Note: the PDK is modified. The flow below ran on ASAP7 with modified .lib files, in which the cells' delays, pin capacitances and power were randomly rescaled. The results are therefore not those of the original ASAP7. The other PDK files (.lef, .gds, wire RC) are unchanged.

==> config.mk <==
export PLATFORM = asap7
export DESIGN_NAME = fifo_uart_tx_flat
export DESIGN_NICKNAME = d
export VERILOG_FILES = /design/src/rtl/fifo_uart_tx_if.sv /design/src/rtl/fifo_uart_tx.sv /design/src/flat_wrapper.sv
export SDC_FILE = /design/constraint.sdc
export NUM_CORES = 1
export LEC_CHECK = 0
export BC_NLDM_LIB_FILES = /design/modified/asap7sc7p5t_AO_RVT_FF_nldm_211120.lib /design/modified/asap7sc7p5t_INVBUF_RVT_FF_nldm_220122.lib /design/modified/asap7sc7p5t_OA_RVT_FF_nldm_211120.lib /design/modified/asap7sc7p5t_SIMPLE_RVT_FF_nldm_211120.lib /design/modified/asap7sc7p5t_SEQ_RVT_FF_nldm_220123.lib
export BUFFER_PORTS_ARGS = -buffer_cell BUFx2_ASAP7_75t_R
export CAP_MARGIN = 15
export CORE_ASPECT_RATIO = 1.1
export CORE_MARGIN = 2
export CORE_UTILIZATION = 61
export CORNER = BC
export DETAILED_ROUTE_END_ITERATION = 10
export PLACE_DENSITY = 0.85
export SLEW_MARGIN = 5
export SYNTH_ARGS = -nofsm -noshare
export SYNTH_HDL_FRONTEND = slang
export SYNTH_SLANG_ARGS = --single-unit
==> constraint.sdc <==
# times in ps, capacitances in fF
create_clock -name r_clk -period 404 [get_ports r_clk]
set_input_delay 20.2 -clock r_clk [delete_from_list [all_inputs] [get_ports r_clk]]
set_output_delay 20.2 -clock r_clk [all_outputs]
set_load 1 [all_outputs]
==> src/rtl/fifo_uart_tx_if.sv <==
// Read-side handshake between the async FIFO and its UART consumer.
// The FIFO side drives the head word and empty flag; the consumer returns the pop strobe.
interface fifo_uart_tx_if #(
    parameter int DATA_WIDTH = 8
);
    logic                  r_empty;
    logic [DATA_WIDTH-1:0] r_data;
    logic                  rinc;

    modport master (
        output r_empty,
        output r_data,
        input  rinc
    );

    modport slave (
        input  r_empty,
        input  r_data,
        output rinc
    );
endinterface

==> src/rtl/fifo_uart_tx.sv <==
// FIFO read-side consumer that serialises each popped word as a UART frame,
// one bit per r_clk cycle: start, data LSB first, optional parity, stop.
module fifo_uart_tx #(
    parameter int DATA_WIDTH = 8
) (
    input  logic                 r_clk,
    input  logic                 r_rst,
    fifo_uart_tx_if.slave        fifo,
    input  logic                 par_en_i,
    input  logic                 par_typ_i,
    output logic                 tx_out_o,
    output logic                 busy_o
);
    localparam int CNT_W = (DATA_WIDTH > 1) ? $clog2(DATA_WIDTH) : 1;

    typedef enum logic [2:0] {
        IDLE,
        START,
        DATA,
        PARITY,
        STOP
    } state_t;

    state_t                state_q, state_d;
    logic [CNT_W-1:0]      cnt_q, cnt_d;
    logic [DATA_WIDTH-1:0] shreg_q, shreg_d;
    logic                  par_en_q, par_en_d;
    logic                  par_typ_q, par_typ_d;
    logic                  tx_q, tx_d;
    logic                  busy_q, busy_d;
    logic                  load_w;

    // A pop is only legal from the last line bit or idle, which gives back-to-back frames
    assign load_w    = ((state_q == IDLE) || (state_q == STOP)) && !fifo.r_empty;
    assign fifo.rinc = load_w && !r_rst;
    assign tx_out_o  = tx_q;
    assign busy_o    = busy_q;

    always_ff @(posedge r_clk or posedge r_rst) begin
        if (r_rst) begin
            state_q   <= IDLE;
            cnt_q     <= '0;
            shreg_q   <= '0;
            par_en_q  <= 1'b0;
            par_typ_q <= 1'b0;
            tx_q      <= 1'b1;
            busy_q    <= 1'b0;
        end else begin
            state_q   <= state_d;
            cnt_q     <= cnt_d;
            shreg_q   <= shreg_d;
            par_en_q  <= par_en_d;
            par_typ_q <= par_typ_d;
            tx_q      <= tx_d;
            busy_q    <= busy_d;
        end
    end

    // tx_d/busy_d describe the line during the state being entered
    always_comb begin
        state_d   = state_q;
        cnt_d     = cnt_q;
        shreg_d   = shreg_q;
        par_en_d  = par_en_q;
        par_typ_d = par_typ_q;
        tx_d      = tx_q;
        busy_d    = busy_q;

        unique case (state_q)
            IDLE: begin
                tx_d   = 1'b1;
                busy_d = 1'b0;
            end
            START: begin
                state_d = DATA;
                cnt_d   = '0;
                tx_d    = shreg_q[0];
                busy_d  = 1'b1;
            end
            DATA: begin
                busy_d = 1'b1;
                if (cnt_q == CNT_W'(DATA_WIDTH - 1)) begin
                    if (par_en_q) begin
                        state_d = PARITY;
                        tx_d    = (^shreg_q) ^ par_typ_q;
                    end else begin
                        state_d = STOP;
                        tx_d    = 1'b1;
                    end
                end else begin
                    cnt_d = cnt_q + 1'b1;
                    tx_d  = shreg_q[cnt_d];
                end
            end
            PARITY: begin
                state_d = STOP;
                tx_d    = 1'b1;
                busy_d  = 1'b1;
            end
            STOP: begin
                state_d = IDLE;
                tx_d    = 1'b1;
                busy_d  = 1'b0;
            end
            default: begin
                state_d = IDLE;
                tx_d    = 1'b1;
                busy_d  = 1'b0;
            end
        endcase

        if (load_w) begin
            state_d   = START;
            shreg_d   = fifo.r_data;
            par_en_d  = par_en_i;
            par_typ_d = par_typ_i;
            tx_d      = 1'b0;
            busy_d    = 1'b1;
        end
    end
endmodule

==> src/flat_wrapper.sv <==
// flat-port wrapper written by rule: the top's interface ports become plain ports
module fifo_uart_tx_flat 
#(
    parameter int DATA_WIDTH = 8
)
  (r_clk, r_rst, par_en_i, par_typ_i, tx_out_o, busy_o, fifo_r_empty, fifo_r_data, fifo_rinc);
  fifo_uart_tx_if #(.DATA_WIDTH(DATA_WIDTH)) fifo_i ();
  input  logic r_clk;
  input  logic r_rst;
  input  logic par_en_i;
  input  logic par_typ_i;
  output logic tx_out_o;
  output logic busy_o;
  input wire logic [$bits(fifo_i.r_empty)-1:0] fifo_r_empty;
  input wire logic [$bits(fifo_i.r_data)-1:0] fifo_r_data;
  output wire logic [$bits(fifo_i.rinc)-1:0] fifo_rinc;
  assign fifo_i.r_empty = fifo_r_empty;
  assign fifo_i.r_data = fifo_r_data;
  assign fifo_rinc = fifo_i.rinc;
  fifo_uart_tx #(.DATA_WIDTH(DATA_WIDTH)) u_core (.r_clk(r_clk), .r_rst(r_rst), .fifo(fifo_i), .par_en_i(par_en_i), .par_typ_i(par_typ_i), .tx_out_o(tx_out_o), .busy_o(busy_o));
endmodule
==> asap7_excerpts/config.mk <==
# Excerpt of asap7/config.mk
# The design's config.mk overrides what is set with ?=.
export DONT_USE_CELLS          = *x1p*_ASAP7* *xp*_ASAP7*
export DONT_USE_CELLS          += SDF* ICG*
export IO_PLACER_H             ?= M4
export IO_PLACER_V             ?= M5
export MIN_ROUTING_LAYER       ?= M2
export MIN_CLK_ROUTING_LAYER   ?= M4
export MAX_ROUTING_LAYER       ?= M7
==> asap7_excerpts/tech.lef <==
# Excerpt of asap7/lef/asap7_tech_1x_201209.lef
LAYER M2
  TYPE ROUTING ;
  DIRECTION HORIZONTAL ;
  WIDTH 0.018 ;
  PITCH 0.045 0.036 ;
END M2
LAYER M3
  TYPE ROUTING ;
  DIRECTION VERTICAL ;
  PITCH 0.036 ;
  WIDTH 0.018 ;
END M3
LAYER M4
  TYPE ROUTING ;
  DIRECTION HORIZONTAL ;
  PITCH 0.048 ;
  WIDTH 0.024 ;
END M4
LAYER M5
  TYPE ROUTING ;
  DIRECTION VERTICAL ;
  PITCH 0.048 ;
  WIDTH 0.024 ;
END M5
LAYER M6
  TYPE ROUTING ;
  DIRECTION HORIZONTAL ;
  PITCH 0.064 ;
  WIDTH 0.032 ;
END M6
LAYER M7
  TYPE ROUTING ;
  DIRECTION VERTICAL ;
  PITCH 0.064 ;
  WIDTH 0.032 ;
  TYPE ROUTING ;
  DIRECTION VERTICAL ;
END M7
# Excerpt of asap7/lef/asap7sc7p5t_28_R_1x_220121a.lef
SITE asap7sc7p5t
  CLASS CORE ;
  SIZE 0.054 BY 0.270 ;
END asap7sc7p5t
==> asap7_excerpts/setRC.tcl <==
# Excerpt of asap7/setRC.tcl
# kohm/um and fF/um, for estimates until the routed wires are extracted.
set_layer_rc -layer M2 -resistance 4.62311E-02 -capacitance 1.84542E-01
set_layer_rc -layer M3 -resistance 3.63251E-02 -capacitance 1.53955E-01
set_layer_rc -layer M4 -resistance 2.03083E-02 -capacitance 1.89434E-01
set_layer_rc -layer M5 -resistance 1.93005E-02 -capacitance 1.71593E-01
set_layer_rc -layer M6 -resistance 1.18619E-02 -capacitance 1.76146E-01
set_layer_rc -layer M7 -resistance 1.25311E-02 -capacitance 1.47030E-01
set_wire_rc -signal -resistance 3.23151E-02 -capacitance 1.73323E-01
set_wire_rc -clock -resistance 5.13971E-02 -capacitance 1.44549E-01
==> asap7_excerpts/modified/cells.lib <==
/* modified .lib: these are not the original PDK's values */
/* Excerpt of the modified library that the flow read. It holds, for a selection of cell families,
   the type with the most total area after synthesis of the first run. It also covers part of the
   worst setup path after layout of the first run. Delay tables are given for some arcs of that
   path, cut to the rows and columns near its slews and loads. The other tables are samples, cut to
   their first index points. All files have the units and conditions of the first. Everything else
   is left out. */
/* /design/modified/asap7sc7p5t_AO_RVT_FF_nldm_211120.lib (modified) */
library (asap7sc7p5t_AO_RVT_FF_nldm_211120) {
  delay_model : table_lookup;
  capacitive_load_unit (1,ff);
  leakage_power_unit : "1pW";
  time_unit : "1ps";
  voltage_unit : "1V";
  nom_voltage : 0.77;
  lu_table_template (delay_template_7x7_x1) {
    variable_1 : input_net_transition;
    variable_2 : total_output_net_capacitance;
  }
  cell (AO21x1_ASAP7_75t_R) {
    area : 0.08748;
    leakage_power () {
      value : 63.1516;
    }
    pin (Y) {
      direction : output;
      function : "(A1 * A2) + (B)";
      max_capacitance : 46.08;
      timing () {
        related_pin : "A1";
        timing_sense : positive_unate;
        timing_type : combinational;
        cell_rise (delay_template_7x7_x1) {
          index_1 ("5, 10, 20");
          index_2 ("0.72, 1.44");
          values ( \
            "12.7977, 15.1586", \
            "13.709, 16.0737", \
            "15.2177, 17.6257" \
          );
        }
      }
    }
    pin (A1) {
      direction : input;
      capacitance : 0.564207;
    }
    pin (A2) {
      direction : input;
      capacitance : 0.577097;
    }
    pin (B) {
      direction : input;
      capacitance : 0.577361;
    }
  }
}
/* /design/modified/asap7sc7p5t_INVBUF_RVT_FF_nldm_220122.lib (modified) */
library (asap7sc7p5t_INVBUF_RVT_FF_nldm_211120) {
  lu_table_template (delay_template_7x7_x1) {
    variable_1 : input_net_transition;
    variable_2 : total_output_net_capacitance;
  }
  cell (BUFx2_ASAP7_75t_R) {
    area : 0.0729;
    pin (Y) {
      direction : output;
      function : "A";
      max_capacitance : 92.16;
      timing () {
        related_pin : "A";
        timing_sense : positive_unate;
        timing_type : combinational;
        cell_fall (delay_template_7x7_x1) {
          index_1 ("5, 10, 20");
          index_2 ("1.44, 2.88, 5.76");
          values ( \
            "17.2797, 20.1311, 25.0531", \
            "19.3926, 22.2462, 27.1304", \
            "23.4246, 26.2894, 31.1771" \
          );
        }
      }
    }
    pin (A) {
      direction : input;
      capacitance : 0.525108;
    }
  }
  cell (BUFx6f_ASAP7_75t_R) {
    area : 0.1458;
    leakage_power () {
      value : 234.837;
    }
    pin (Y) {
      direction : output;
      function : "A";
      max_capacitance : 184.32;
    }
    pin (A) {
      direction : input;
      capacitance : 1.21318;
    }
  }
  cell (INVx1_ASAP7_75t_R) {
    area : 0.04374;
    leakage_power () {
      value : 34.5732;
    }
    pin (Y) {
      direction : output;
      function : "!A";
      max_capacitance : 46.08;
      timing () {
        related_pin : "A";
        timing_sense : negative_unate;
        timing_type : combinational;
        cell_rise (delay_template_7x7_x1) {
          index_1 ("5, 10");
          index_2 ("0.72, 1.44, 2.88");
          values ( \
            "4.06697, 5.61338, 8.64149", \
            "5.22433, 6.9302, 9.94468" \
          );
        }
      }
    }
    pin (A) {
      direction : input;
      capacitance : 0.690553;
    }
  }
}
/* /design/modified/asap7sc7p5t_OA_RVT_FF_nldm_211120.lib (modified) */
library (asap7sc7p5t_OA_RVT_FF_nldm_211120) {
  lu_table_template (delay_template_7x7_x1) {
    variable_1 : input_net_transition;
    variable_2 : total_output_net_capacitance;
  }
  power_lut_template (power_template_7x7_x1) {
    variable_1 : input_transition_time;
    variable_2 : total_output_net_capacitance;
  }
  cell (OA21x2_ASAP7_75t_R) {
    area : 0.10206;
    leakage_power () {
      value : 95.8983;
    }
    pin (Y) {
      direction : output;
      function : "(A1 * B) + (A2 * B)";
      max_capacitance : 92.16;
      timing () {
        related_pin : "A1";
        timing_sense : positive_unate;
        timing_type : combinational;
        cell_rise (delay_template_7x7_x1) {
          index_1 ("5, 10, 20");
          index_2 ("1.44, 2.88");
          values ( \
            "17.6737, 20.5333", \
            "19.3252, 22.1854", \
            "22.4914, 25.3222" \
          );
        }
      }
      internal_power () {
        related_pin : "B";
        when : "(!A1 * A2)";
        rise_power (power_template_7x7_x1) {
          index_1 ("5, 10");
          index_2 ("1.44, 2.88, 5.76");
          values ( \
            "0.373659, 0.390951, 0.41022", \
            "0.363505, 0.37965, 0.399944" \
          );
        }
      }
    }
    pin (A1) {
      direction : input;
      capacitance : 0.556521;
    }
    pin (A2) {
      direction : input;
      capacitance : 0.583641;
    }
    pin (B) {
      direction : input;
      capacitance : 0.572689;
    }
  }
}
/* /design/modified/asap7sc7p5t_SIMPLE_RVT_FF_nldm_211120.lib (modified) */
library (asap7sc7p5t_SIMPLE_RVT_FF_nldm_250407) {
  lu_table_template (delay_template_7x7) {
    variable_1 : input_net_transition;
    variable_2 : total_output_net_capacitance;
  }
  power_lut_template (power_template_7x7) {
    variable_1 : input_transition_time;
    variable_2 : total_output_net_capacitance;
  }
  cell (AND2x2_ASAP7_75t_R) {
    area : 0.08748;
    cell_leakage_power : 53.9198;
    leakage_power () {
      value : 53.9198;
    }
    pin (Y) {
      direction : output;
      function : "(A * B)";
      max_capacitance : 92.16;
      timing () {
        related_pin : "A";
        timing_sense : positive_unate;
        timing_type : combinational;
        cell_rise (delay_template_7x7) {
          index_1 ("5, 10, 20");
          index_2 ("1.44, 2.88");
          values ( \
            "14.0734, 16.4832", \
            "15.0128, 17.4203", \
            "16.6892, 19.1095" \
          );
        }
      }
    }
    pin (A) {
      direction : input;
      capacitance : 0.542906;
    }
    pin (B) {
      direction : input;
      capacitance : 0.553931;
    }
  }
  cell (NAND2x1_ASAP7_75t_R) {
    area : 0.08748;
    cell_leakage_power : 50.3857;
    leakage_power () {
      value : 50.3857;
    }
    pin (Y) {
      direction : output;
      function : "(!A) + (!B)";
      max_capacitance : 46.08;
      timing () {
        related_pin : "A";
        timing_sense : negative_unate;
        timing_type : combinational;
        cell_rise (delay_template_7x7) {
          index_1 ("40, 80, 160");
          index_2 ("2.88, 5.76, 11.52");
          values ( \
            "31.3484, 42.1974, 61.4074", \
            "42.4079, 56.5945, 79.1078", \
            "58.577, 77.1454, 106.925" \
          );
        }
      }
      internal_power () {
        related_pin : "B";
        rise_power (power_template_7x7) {
          index_1 ("5, 10");
          index_2 ("0.72, 1.44");
          values ( \
            "0.31079, 0.339794", \
            "0.283459, 0.308623" \
          );
        }
      }
    }
    pin (A) {
      direction : input;
      capacitance : 1.03582;
    }
    pin (B) {
      direction : input;
      capacitance : 1.03733;
    }
  }
  cell (NOR2x1_ASAP7_75t_R) {
    area : 0.08748;
    cell_leakage_power : 50.0015;
    leakage_power () {
      value : 50.0015;
    }
    pin (Y) {
      direction : output;
      function : "(!A * !B)";
      max_capacitance : 46.08;
      timing () {
        related_pin : "B";
        timing_sense : negative_unate;
        timing_type : combinational;
        cell_fall (delay_template_7x7) {
          index_1 ("20, 40");
          index_2 ("0.72, 1.44");
          values ( \
            "12.863, 16.6827", \
            "16.2297, 21.1947" \
          );
        }
      }
    }
    pin (A) {
      direction : input;
      capacitance : 0.947813;
    }
    pin (B) {
      direction : input;
      capacitance : 0.960645;
    }
  }
  cell (OR2x2_ASAP7_75t_R) {
    area : 0.08748;
    pin (Y) {
      direction : output;
      function : "(A) + (B)";
      max_capacitance : 92.16;
      timing () {
        related_pin : "B";
        timing_sense : positive_unate;
        timing_type : combinational;
        cell_rise (delay_template_7x7) {
          index_1 ("40, 80, 160");
          index_2 ("5.76, 11.52");
          values ( \
            "27.7377, 35.4409", \
            "32.9045, 40.5869", \
            "39.7288, 47.4595" \
          );
        }
      }
    }
    pin (A) {
      direction : input;
      capacitance : 0.631531;
    }
    pin (B) {
      direction : input;
      capacitance : 0.629246;
    }
  }
  cell (OR3x1_ASAP7_75t_R) {
    area : 0.08748;
    cell_leakage_power : 72.0786;
    leakage_power () {
      value : 72.0786;
    }
    pin (Y) {
      direction : output;
      function : "(A) + (B) + (C)";
      max_capacitance : 46.08;
    }
    pin (A) {
      direction : input;
      capacitance : 0.719065;
    }
    pin (B) {
      direction : input;
      capacitance : 0.674506;
    }
    pin (C) {
      direction : input;
      capacitance : 0.710895;
    }
  }
  cell (TIEHIx1_ASAP7_75t_R) {
    area : 0.04374;
    cell_leakage_power : 0.510259;
    leakage_power () {
      value : 0.510259;
    }
    pin (H) {
      direction : output;
      function : "1";
    }
  }
  cell (XNOR2x2_ASAP7_75t_R) {
    area : 0.16038;
    cell_leakage_power : 94.1626;
    leakage_power () {
      value : 94.1626;
    }
    pin (Y) {
      direction : output;
      function : "(A * B) + (!A * !B)";
      max_capacitance : 92.16;
      timing () {
        related_pin : "A";
        timing_sense : non_unate;
        timing_type : combinational;
        cell_rise (delay_template_7x7) {
          index_1 ("5, 10");
          index_2 ("1.44, 2.88");
          values ( \
            "27.5779, 30.5936", \
            "29.1146, 32.1375" \
          );
        }
      }
    }
    pin (A) {
      direction : input;
      capacitance : 1.07142;
    }
    pin (B) {
      direction : input;
      capacitance : 1.0042;
    }
  }
}
/* /design/modified/asap7sc7p5t_SEQ_RVT_FF_nldm_220123.lib (modified) */
library (asap7sc7p5t_SEQ_RVT_FF_nldm_220123) {
  lu_table_template (delay_template_7x7) {
    variable_1 : input_net_transition;
    variable_2 : total_output_net_capacitance;
  }
  power_lut_template (passive_power_template_7x1) {
    variable_1 : input_transition_time;
  }
  cell (DFFASRHQNx1_ASAP7_75t_R) {
    area : 0.37908;
    leakage_power () {
      value : 114.403;
    }
    pin (QN) {
      direction : output;
      function : "IQN";
      max_capacitance : 46.08;
      timing () {
        related_pin : "CLK";
        timing_sense : non_unate;
        timing_type : rising_edge;
        cell_fall (delay_template_7x7) {
          index_1 ("20, 40, 80");
          index_2 ("5.76, 11.52, 23.04");
          values ( \
            "47.9767, 60.2474, 82.1331", \
            "51.2516, 63.5297, 85.4425", \
            "55.6024, 67.8937, 89.8191" \
          );
        }
      }
    }
    pin (CLK) {
      direction : input;
      capacitance : 0.49812;
      internal_power () {
        when : "(!D * !RESETN * !SETN * !QN)";
        rise_power (passive_power_template_7x1) {
          index_1 ("5, 10");
          values ( \
            "0.54189, 0.534049" \
          );
        }
      }
    }
    pin (D) {
      direction : input;
      capacitance : 0.617195;
    }
    pin (RESETN) {
      direction : input;
      capacitance : 0.79488;
    }
    pin (SETN) {
      direction : input;
      capacitance : 1.15282;
    }
    ff (IQN,IQNN) {
      clear : "!SETN";
      clocked_on : "CLK";
      next_state : "!D";
      preset : "!RESETN";
    }
  }
}
The following results are with the modified .lib, not the original.
# [Word-level counts from Yosys, hierarchy flattened]
# Cells that the tools add are included.
[totals] regBits=18 input_bits=13 out_inout_bits=3 word_cells=43
[classes] n_addsub=1 order_cmp=1 n_eq_ne=8 n_mux=14 bitwise_logic=1 n_reduce_logical=11
[ops] cell="3-bit two-way mux" n=4
[ops] cell="3-bit case mux with 4 select lines" n=1
[ops] cell="8-bit parity" n=1
[ops] cell="3-bit by 2-bit == test with 1-bit output, second input constant" n=2
[ops] cell="3-bit == test, second input constant" n=2
[ops] cell="1-bit two-way mux" n=6
[ops] cell="3-bit case mux with 2 select lines" n=1
[ops] cell="3-bit by 4-bit < comparator with 1-bit output, second input constant" n=1
[ops] cell="2-bit AND reduction" n=2
[ops] cell="3-bit by 1-bit adder with 3-bit output, second input constant" n=1
[ops] cell="1-bit binary-select mux with 3-bit select" n=1
[ops] cell="3-bit by 1-bit == test with 1-bit output, second input constant" n=1
[ops] cell="3-bit zero test" n=1
[ops] cell="3-bit by 1-bit inequality test with 1-bit output, second input constant" n=1
[ops] cell="3-bit OR reduction" n=1
[ops] cell="1-bit logical AND" n=2
[ops] cell="1-bit zero test" n=2
[ops] cell="2-bit by 1-bit inequality test with 1-bit output, second input constant" n=1
[ops] cell="2-bit inequality test, second input constant" n=1
[ops] cell="1-bit case mux with 2 select lines" n=1
[ops] cell="2-bit nonzero test" n=1
[ops] cell="1-bit logical OR" n=1
[ops] cell="1-bit bitwise XOR" n=1

# [Longest topological paths before layout]
# Gate-level depths: netlist of the first run.
[depth] ltp_word=6 mapped_depth=6 ltp_nobuf=5

# [Worst setup path before layout of the first run]
# OpenSTA, ideal clock, no wires.
[synth_path] path_type="flip-flop to flip-flop" from="reg u_core.cnt_q[1]" to="reg u_core.tx_q (netlist: u_core.tx_out_o)" setup_time_ps=4.9 arrival_ps=177.4 required_time_ps=399.1 slack_ps=221.7 path_stages_with_launch=7 n_path_buf=1 period_less_slack_ps=182.3 cell_sequence="DFFASRHQNx1 -> BUFx6f -> NAND2x1 -> OA211x2 -> OA211x2 -> OR5x1 -> OA211x2"
[synth_between] elab_chain_len=6 elab_cells_between_ends=7 cone_classes="add/sub: 1; eq/ne: 1; mux: 5"
[synth_rtl] element="start: declaration" line_no="fifo_uart_tx.sv:25" rtl="logic [CNT_W-1:0] cnt_q, cnt_d;"
[synth_rtl] element="start signal: assignment" line_no="fifo_uart_tx.sv:50" rtl="cnt_q <= cnt_d;"
[synth_rtl] element="3-bit by 1-bit adder with 3-bit output" line_no="fifo_uart_tx.sv:91" rtl="cnt_d = cnt_q + 1'b1;"
[synth_rtl] element="1-bit binary-select mux with 3-bit select" line_no="fifo_uart_tx.sv:92" rtl="tx_d = shreg_q[cnt_d];"
[synth_rtl] element="1-bit two-way mux (not written as such)" line_no="fifo_uart_tx.sv:92"
[synth_rtl] element="1-bit two-way mux (*)" line_no="fifo_uart_tx.sv:82" rtl="if (cnt_q == CNT_W'(DATA_WIDTH - 1)) begin"
[synth_rtl] element="1-bit case mux with 2 select lines (*)" line_no="fifo_uart_tx.sv:69" rtl="unique case (state_q)"
[synth_rtl] element="1-bit two-way mux (*)" line_no="fifo_uart_tx.sv:112" rtl="if (load_w) begin"
[synth_rtl] element="via u_core.tx_d" line_no="fifo_uart_tx.sv:29" rtl="logic tx_q, tx_d;"
[synth_rtl] element="end signal: assignment" line_no="fifo_uart_tx.sv:54" rtl="tx_q <= tx_d;"
[synth_rtl] element="end: declaration" line_no="fifo_uart_tx.sv:29"
# The timed path passes the listed nets; every way through them passes the cells marked *. The select of a mux whose other input is x is not followed.
# A chain may end at the register's enable or synchronous reset.

# [Worst setup path after layout of the first run]
[layout_path] from="reg u_core.state_q[1]" to="out fifo_rinc"
[layout_between] elab_chain_len=4 elab_cells_between_ends=5 cone_classes="eq/ne: 1; reduce/logical: 4"
[layout_rtl] element="start: declaration" line_no="fifo_uart_tx.sv:24" rtl="state_t state_q, state_d;"
[layout_rtl] element="start signal: assignment" line_no="fifo_uart_tx.sv:49" rtl="state_q <= state_d;"
[layout_rtl] element="3-bit == test or 3-bit zero test (tied branches)" line_no="fifo_uart_tx.sv:34" rtl="assign load_w = ((state_q == IDLE) || (state_q == STOP)) && !fifo.r_empty;"
[layout_rtl] element="1-bit logical OR (*)" line_no="fifo_uart_tx.sv:34"
[layout_rtl] element="1-bit logical AND (*)" line_no="fifo_uart_tx.sv:34"
[layout_rtl] element="1-bit logical AND (*)" line_no="fifo_uart_tx.sv:35" rtl="assign fifo.rinc = load_w && !r_rst;"
[layout_rtl] element="end: declaration" line_no="flat_wrapper.sv:16" rtl="output wire logic [$bits(fifo_i.rinc)-1:0] fifo_rinc;"
# Mark *: on every way between the ends. The rest lies on a longest branch, timed or not.

# [Cells and area after synthesis of the first run, for the excerpt's cell types]
[synth_cells_by_type] cell="DFFASRHQNx1" n=18 area_um2=6.823
[synth_cells_by_type] cell="OA21x2" n=12 area_um2=1.225
[synth_cells_by_type] cell="NAND2x1" n=13 area_um2=1.137
[synth_cells_by_type] cell="XNOR2x2" n=5 area_um2=0.802
[synth_cells_by_type] cell="INVx1" n=14 area_um2=0.612
[synth_cells_by_type] cell="OR3x1" n=5 area_um2=0.437
[synth_cells_by_type] cell="AND2x2" n=4 area_um2=0.350
[synth_cells_by_type] cell="AO21x1" n=4 area_um2=0.350
[synth_cells_by_type] cell="NOR2x1" n=4 area_um2=0.350
[synth_cells_by_type] cell="BUFx6f" n=2 area_um2=0.292
[synth_cells_by_type] cell="OR2x2" n=1 area_um2=0.087
[synth_cells_by_type] cell="BUFx2" n=1 area_um2=0.073
[synth_cells_by_type] cell="TIEHIx1" n=1 area_um2=0.044
[synth_cells_by_type] cell="types not in the excerpt (12)" n=25 area_um2=2.960
[synth_cells_by_type] cell="total" n=109 area_um2=15.542

# [Worst setup path after layout of the first run, arc by arc]
# With extracted wires. A load is pins plus wire; the timer also models wire resistance, so a delay can differ from the table's value at that load.
[layout_launch] path_type="flip-flop to output port" launch_clock_arrival_ps=42.3
[layout_arcs] cell="DFFASRHQNx1" pins="CLK->QN" edge_in_out="rise->fall" wire_delay_in_ps=0.0 input_slew_ps=28.6 fanout=13 load_cap_fF=12.20 arc_delay_ps=62.1 t_out_ps=104.4
[layout_arcs] cell="NAND2x1" pins="A->Y" edge_in_out="fall->rise" wire_delay_in_ps=1.9 input_slew_ps=58.8 fanout=7 load_cap_fF=5.38 arc_delay_ps=46.9 t_out_ps=153.3
[layout_arcs] cell="OR2x2" pins="B->Y" edge_in_out="rise->rise" wire_delay_in_ps=0.9 input_slew_ps=59.8 fanout=12 load_cap_fF=11.01 arc_delay_ps=36.0 t_out_ps=190.2
[layout_arcs] cell="NOR2x1" pins="B->Y" edge_in_out="rise->fall" wire_delay_in_ps=2.9 input_slew_ps=39.0 fanout=1 load_cap_fF=0.60 arc_delay_ps=15.3 t_out_ps=208.3
[layout_arcs] cell="BUFx2" pins="A->Y" edge_in_out="fall->fall" wire_delay_in_ps=0.0 input_slew_ps=16.9 fanout=1 load_cap_fF=1.27 arc_delay_ps=21.8 t_out_ps=230.2
[layout_capture] arrival_ps=230.3 required_time_ps=383.8 slack_ps=153.5

The following results are with the modified .lib, not the original.
==> results.yml, run 1 <==
grt:
  grt.total_usage: 0.0394
  grt-ovfl-total: 0
  grt_first_pass_wirelength_um: 428
  grt_max_degree: 19
  grt_pass1_vias: 1012
clock_network:
  cts_tree: "built"
  cts.path.max_buffers: 2
  htree_levels: 1
  clkSinkCount: 18
  clk_latency_ps: 43
  cts_root_buffer: "BUFx2"
  clkSlewWorstSetupHoldPaths_ps: 29
  cts_inserted_buffers: 3
setup_path:
  cp.arrival_ps: 230
  crit_slowest_cell: "DFFASRHQNx1"
  worstSetupPathType: "reg2out"
  max_stage_delay_ps: 62
  cp.required_ps: 384
  cp-end-kind: "primary output"
  cp-start-kind: "flop"
  cp_max_fo: 13
  path_cells: "NAND2x1 -> OR2x2 -> NOR2x1 -> BUFx2"
logic_synthesis:
  yosysWarnings: 1
  syn_area_um2: 15.5
  synth-xor-area-share: 0.0844
  syn_area_per_cell_um2: 0.143
  yosysSeqAreaShare: 0.439
  synthTopCellsByArea: "DFFASRHQNx1 (44%), OA21x2 (7.9%), NAND2x1 (7.3%), XNOR2x2 (5.2%), OA211x2 (4.5%)"
  syn_inst: 109
  synth_flop_cell: "DFFASRHQNx1"
  synth_most_common_cell: "DFFASRHQNx1"
  yosys-top-cells-count: "DFFASRHQNx1 (18), INVx1 (14), NAND2x1 (13)"
  synth_fa_ha_area_frac: 0
  ys_ff_latch: 18
  synth_comb_area_leader: "simple AND/OR/NAND/NOR gates"
  yosys.area_share.simple: 0.217
  synth-async-reset-ratio: 1.00
  synth_compound_area_frac: 0.188
  synth_top_cell_by_area: "DFFASRHQNx1"
  synth_top_area_share: 0.439
  synthDistinctLibCells: 25
route:
  drt-total-wl_um: 257
  vias: 1064
  drt_iter0_drc: 21
  viasPerCell: 5.78
  drc: 0
  dr.pass1.iters: 4
  wl_m3_um: 134
  detail-route-antenna-nets: 0
  wl_m4_um: 20
  wl_m2_um: 92
  wl_per_cell_um: 1.40
floorplanning:
  core.rowCount: 19
  io_pins: 16
  die_h_um: 9.29
  dieWidth_um: 8.81
  core-area_um2: 24.4
  dieArea_um2: 81.9
  initial_utilization: 0.638
pwr:
  ir_drop_mv: 12.3
  leakage_nw: 6.81
  p_per_area_mw_per_mm2: 31700
  finalPower_uw: 593
place:
  dp.final_hpwl_um: 202
  port_buffers: 15
  placedCellCount: 175
  place_congestion: 0.512
timing:
  hold_viol: 0
  tightest_slew_ps: 86.0
  skew_ps: 2.78
  max_slew_margin: 0.731
  slew_violations: 0
  rsz0062_at_grt: "no"
  finalCritPeriodShare: 0.620
  fin_tns_setup_ps: 0
  fin_crit_ps: 251
  fmax_mhz: 3990
  finalSetupViolCount: 0
  timing.hold.ws_ps: 2.79
final_layout:
  nets: 160
  final_cells: 184
  drive_above_1_share: 0.377
  syn_to_final_growth_pct: 20.5
  n_antenna_cell: 0
status:
  status: "complete, no violations"
hold_path:
  min_path_type: "in2async"
job:
  maxCapViolCount: 0
[layer usage]
layer	up-vias	track usage	share of wire
M3	55	0.0831	0.52
M7	-	0	0
M5	0	0.0218	0.035
M1	418	-	-
M2	576	0.0737	0.36
M4	15	0.0124	0.078
M6	0	0	0
[where the power goes]
group	switching (mW)	total [mW]	internal (mW)
clock network	0.0204	0.0457	0.0253
logic	0.0909	0.320	0.229
registers	0.0444	0.228	0.184
[layout make-up]
cell class | count | area, um2
well taps | 38 | 1.11
tie cells | 18 | 0.787
multi-input cells | 72 | 7.60
repair buffers | 20 | 1.46
clock buffers | 4 | 0.335
fillers | 126 | 5.66
inverters | 14 | 0.612
flip-flops and latches | 18 | 6.82
[repair_timing]
action	in CTS	in global routing
hold buffers	5	0
endpoints found under the hold margin	5	0
resized for setup	0	0
setup buffers	0	0
[critical path: cells and delay by family (launching register included)]
| kind | cells | cell delay, ps |
|---|---|---|
| and+or+nand+nor | 3 | 98 |
| DFF | 1 | 62 |
| buffers and inverters | 1 | 22 |
[sequential cells by signal, summed over array words and instances, names as in the netlist]
| name | count |
|---|---|
| u_core.shreg_q | 8 |
| u_core.cnt_q | 3 |
| u_core.state_q | 3 |
| u_core.busy_o | 1 |
| u_core.par_en_q | 1 |
| u_core.par_typ_q | 1 |
| u_core.tx_out_o | 1 |
[cells in the final DEF, fill, tap and decap left out]
| cell | netlist | routed |
|---|---|---|
| BUFx2 | 1 | 23 |
| DFFASRHQNx1 | 18 | 18 |
| TIEHIx1 | 1 | 18 |
| INVx1 | 14 | 14 |
| NAND2x1 | 13 | 13 |
| OA21x2 | 12 | 12 |
| OA211x2 | 6 | 6 |
| OR3x1 | 5 | 5 |
| XNOR2x2 | 5 | 5 |
| AND2x2 | 4 | 4 |
| NOR2x1 | 4 | 4 |
| AO21x1 | 4 | 4 |
| AND3x1 | 4 | 4 |
| OAI21x1 | 3 | 3 |
| OR4x1 | 2 | 2 |
| XNOR2x1 | 2 | 2 |
| OR5x1 | 2 | 2 |
| OR2x4 | 1 | 1 |
| OR2x2 | 1 | 1 |
| OAI22x1 | 1 | 1 |
| AND4x1 | 1 | 1 |
| XOR2x2 | 1 | 1 |
| OA22x2 | 1 | 1 |
| BUFx4f | 0 | 1 |
[through the flow]
stage / setup slack [ps] / area, um2 / util
6_report: 153 / 18.7 / 0.768
5_1_grt: 148 / 18.7 / 0.768
4_1_cts: 156 / 18.7 / 0.768
3_5_place_dp: 205 / 18.0 / 0.739
3_3_place_gp: 208 / 18.0 / 0.739
2_1_floorplan: 222 / 16.3 / -
[worst paths after layout]
kind	start	slack [ps]	depth (start not counted)	endpoint
max	u_core.state_q[1]	153	4	fifo_rinc
min	r_rst	3	2	u_core.shreg_q[2]
max reg2reg	u_core.cnt_q[1]	212	5	u_core.tx_out_o
min reg2reg	u_core.cnt_q[2]	40	1	u_core.cnt_q[2]
max in group asynchronous	r_rst	368	2	u_core.tx_out_o
min in group r_clk	fifo_r_data[0]	9	3	u_core.shreg_q[0]
[kinds of logic after synthesis]
| kind of cell | after synthesis |
|---|---|
| AND/OR/NAND/NOR | 37 |
| AO/OA/AOI/OAI | 27 |
| flip-flops | 18 |
| buffers and inverters | 18 |
| XOR/XNOR | 8 |
| other | 1 |
(Power assumes the default switching activity.)
==> run 2, diff against run 1 <==
- CORE_UTILIZATION: 61 -> 57
- PLACE_DENSITY: 0.85 -> 0.8
- clock period: 404 -> 247 ps (I/O delays scaled with it)
The following results are with the modified .lib, not the original.
==> run 2 against run 1 <==
Net effect: sequential share of layout area is 0.86 points lower; setup slack worse by 120 ps; clock power is 67% higher; largest power group unchanged; critical endpoint unchanged.
==> results.yml, run 2 (synthesis results as in run 1) <==
clock_network:
  clkSlewWorstSetupHoldPaths_ps: 31
  cts_inserted_buffers: 3
  cts.path.max_buffers: 2
  clkSinkCount: 18
  cts_root_buffer: "BUFx2"
  cts_tree: "built"
  clk_latency_ps: 44
  htree_levels: 1
  cts.repair.resized: 0
floorplanning:
  io_pins: 16
  core-area_um2: 25.2
  dieArea_um2: 85.1
  core.rowCount: 19
  initial_utilization: 0.617
  die_h_um: 9.48
  dieWidth_um: 8.98
status:
  status: "complete, no violations"
timing:
  slew_violations: 0
  rsz0062_at_grt: "no"
  max_slew_margin: 0.709
  skew_ps: 3.87
  fin_crit_ps: 211
  fmax_mhz: 4730
  fin_ws_ps: 35.7
  hold_viol: 0
  fin_tns_setup_ps: 0
  tightest_slew_ps: 93.2
  finalCritPeriodShare: 0.855
  finalSetupViolCount: 0
final_layout:
  largestRegisters: "u_core.shreg_q: 8 flops, u_core.cnt_q: 3 flops, u_core.state_q: 3 flops"
  n_antenna_cell: 0
  drive_above_1_share: 0.401
  nets: 166
  final_util: 0.761
  largest_reg_flops: 8
  fill_cells: 142
  final_common_cell: "BUFx2"
  final_cell_mix: "BUFx2 (28), DFFASRHQNx1 (18), TIEHIx1 (18)"
  syn_to_final_growth_pct: 23.4
  top_register: "u_core.shreg_q"
place:
  port_buffers: 15
  dp.final_hpwl_um: 214
  place_ws_ps: 58.9
  place_congestion: 0.512
pwr:
  finalPower_uw: 981
  p_per_area_mw_per_mm2: 51200
  ir_drop_mv: 24.3
  leakage_nw: 7.08
route:
  vias: 1088
  wl_per_cell_um: 1.48
  viasPerCell: 5.73
  wl_m4_um: 24
  wl_m2_um: 94
  drt-total-wl_um: 281
  drt_iter0_drc: 47
  drc: 0
  wl_m3_um: 142
  detail-route-antenna-nets: 0
  dr.pass1.iters: 2
grt:
  grt_pass1_vias: 1053
  grt.total_usage: 0.0422
  grt_max_degree: 19
  grt_first_pass_wirelength_um: 453
  grt-ovfl-total: 0
setup_path:
  cp-start-kind: "flop"
  cp.required_ps: 235
  cp-end-kind: "primary output"
  cp_max_fo: 12
  worstSetupPathType: "reg2out"
  cp.arrival_ps: 199
job:
  maxCapViolCount: 0
hold_path:
  min_path_type: "in2reg"
==> run 2: cell count changes in the layout (fill, tap and decap cells not counted) <==
cell	previous run	this run
BUFx3	0	1
BUFx2	23	28
==> run 2: area by class of cell <==
| class | instances | area, um2 | share of cell area |
|---|---|---|---|
| Clock buffer | 4 | 0.335 | 0.0175 |
| Multi-Input combinational cell | 72 | 7.60 | 0.396 |
| Inverter | 14 | 0.612 | 0.0319 |
| Timing Repair Buffer | 26 | 1.91 | 0.0996 |
| Tie cell | 18 | 0.787 | 0.0411 |
| Tap cell | 38 | 1.11 | 0.0578 |
| Sequential cell | 18 | 6.82 | 0.356 |
==> run 2: per-layer routing <==
layer  vias to the layer above  track usage  part of all wire
M1                         430            -                 -
M2                         586       0.0786              0.33
M3                          53       0.0879              0.51
M4                          19       0.0166             0.085
M5                           0       0.0225             0.068
M6                           0            0                 0
M7                           -            0                 0
==> run 2: final timing paths <==
| check | from | to | slack, ps | cells after the start |
|---|---|---|---|---|
| setup / recovery | u_core.state_q[0] | fifo_rinc | 36 | 4 |
| hold / removal | fifo_r_data[4] | u_core.shreg_q[4] | 4 | 3 |
| setup reg to reg | u_core.cnt_q[1] | u_core.tx_out_o | 57 | 5 |
| hold reg to reg | u_core.cnt_q[2] | u_core.cnt_q[2] | 40 | 1 |
| max in group asynchronous | r_rst | u_core.tx_out_o | 199 | 3 |
| min in group asynchronous | r_rst | u_core.shreg_q[1] | 10 | 3 |
==> run 2: where the power goes <==
part / internal, mW / switching (mW)
clock: 0.0414 / 0.0351
combinational: 0.380 / 0.163
sequential: 0.301 / 0.0604
==> run 2: critical path, stage by stage (launching register included) <==
cell and delay (ps):
DFFASRHQNx1 46, NAND2x1 34, OR2x2 35, NOR2x1 15
BUFx2 22
==> run 2: metrics by stage <==
step / cell area (um2) / instances / hold WS [ps]
2_1_floorplan: 16.3 / 126 / 21.0
3_3_place_gp: 18.1 / 176 / 35.8
3_5_place_dp: 18.1 / 176 / 35.9
4_1_cts: 19.1 / 189 / 0.409
5_1_grt: 19.2 / 190 / 1.43
6_report: 19.2 / 190 / 3.58
==> run 2: what timing repair did <==
action / in CTS / in global routing
endpoints found under the hold margin: 25 / 1
hold buffers: 9 / 1
setup buffers: 0 / 0
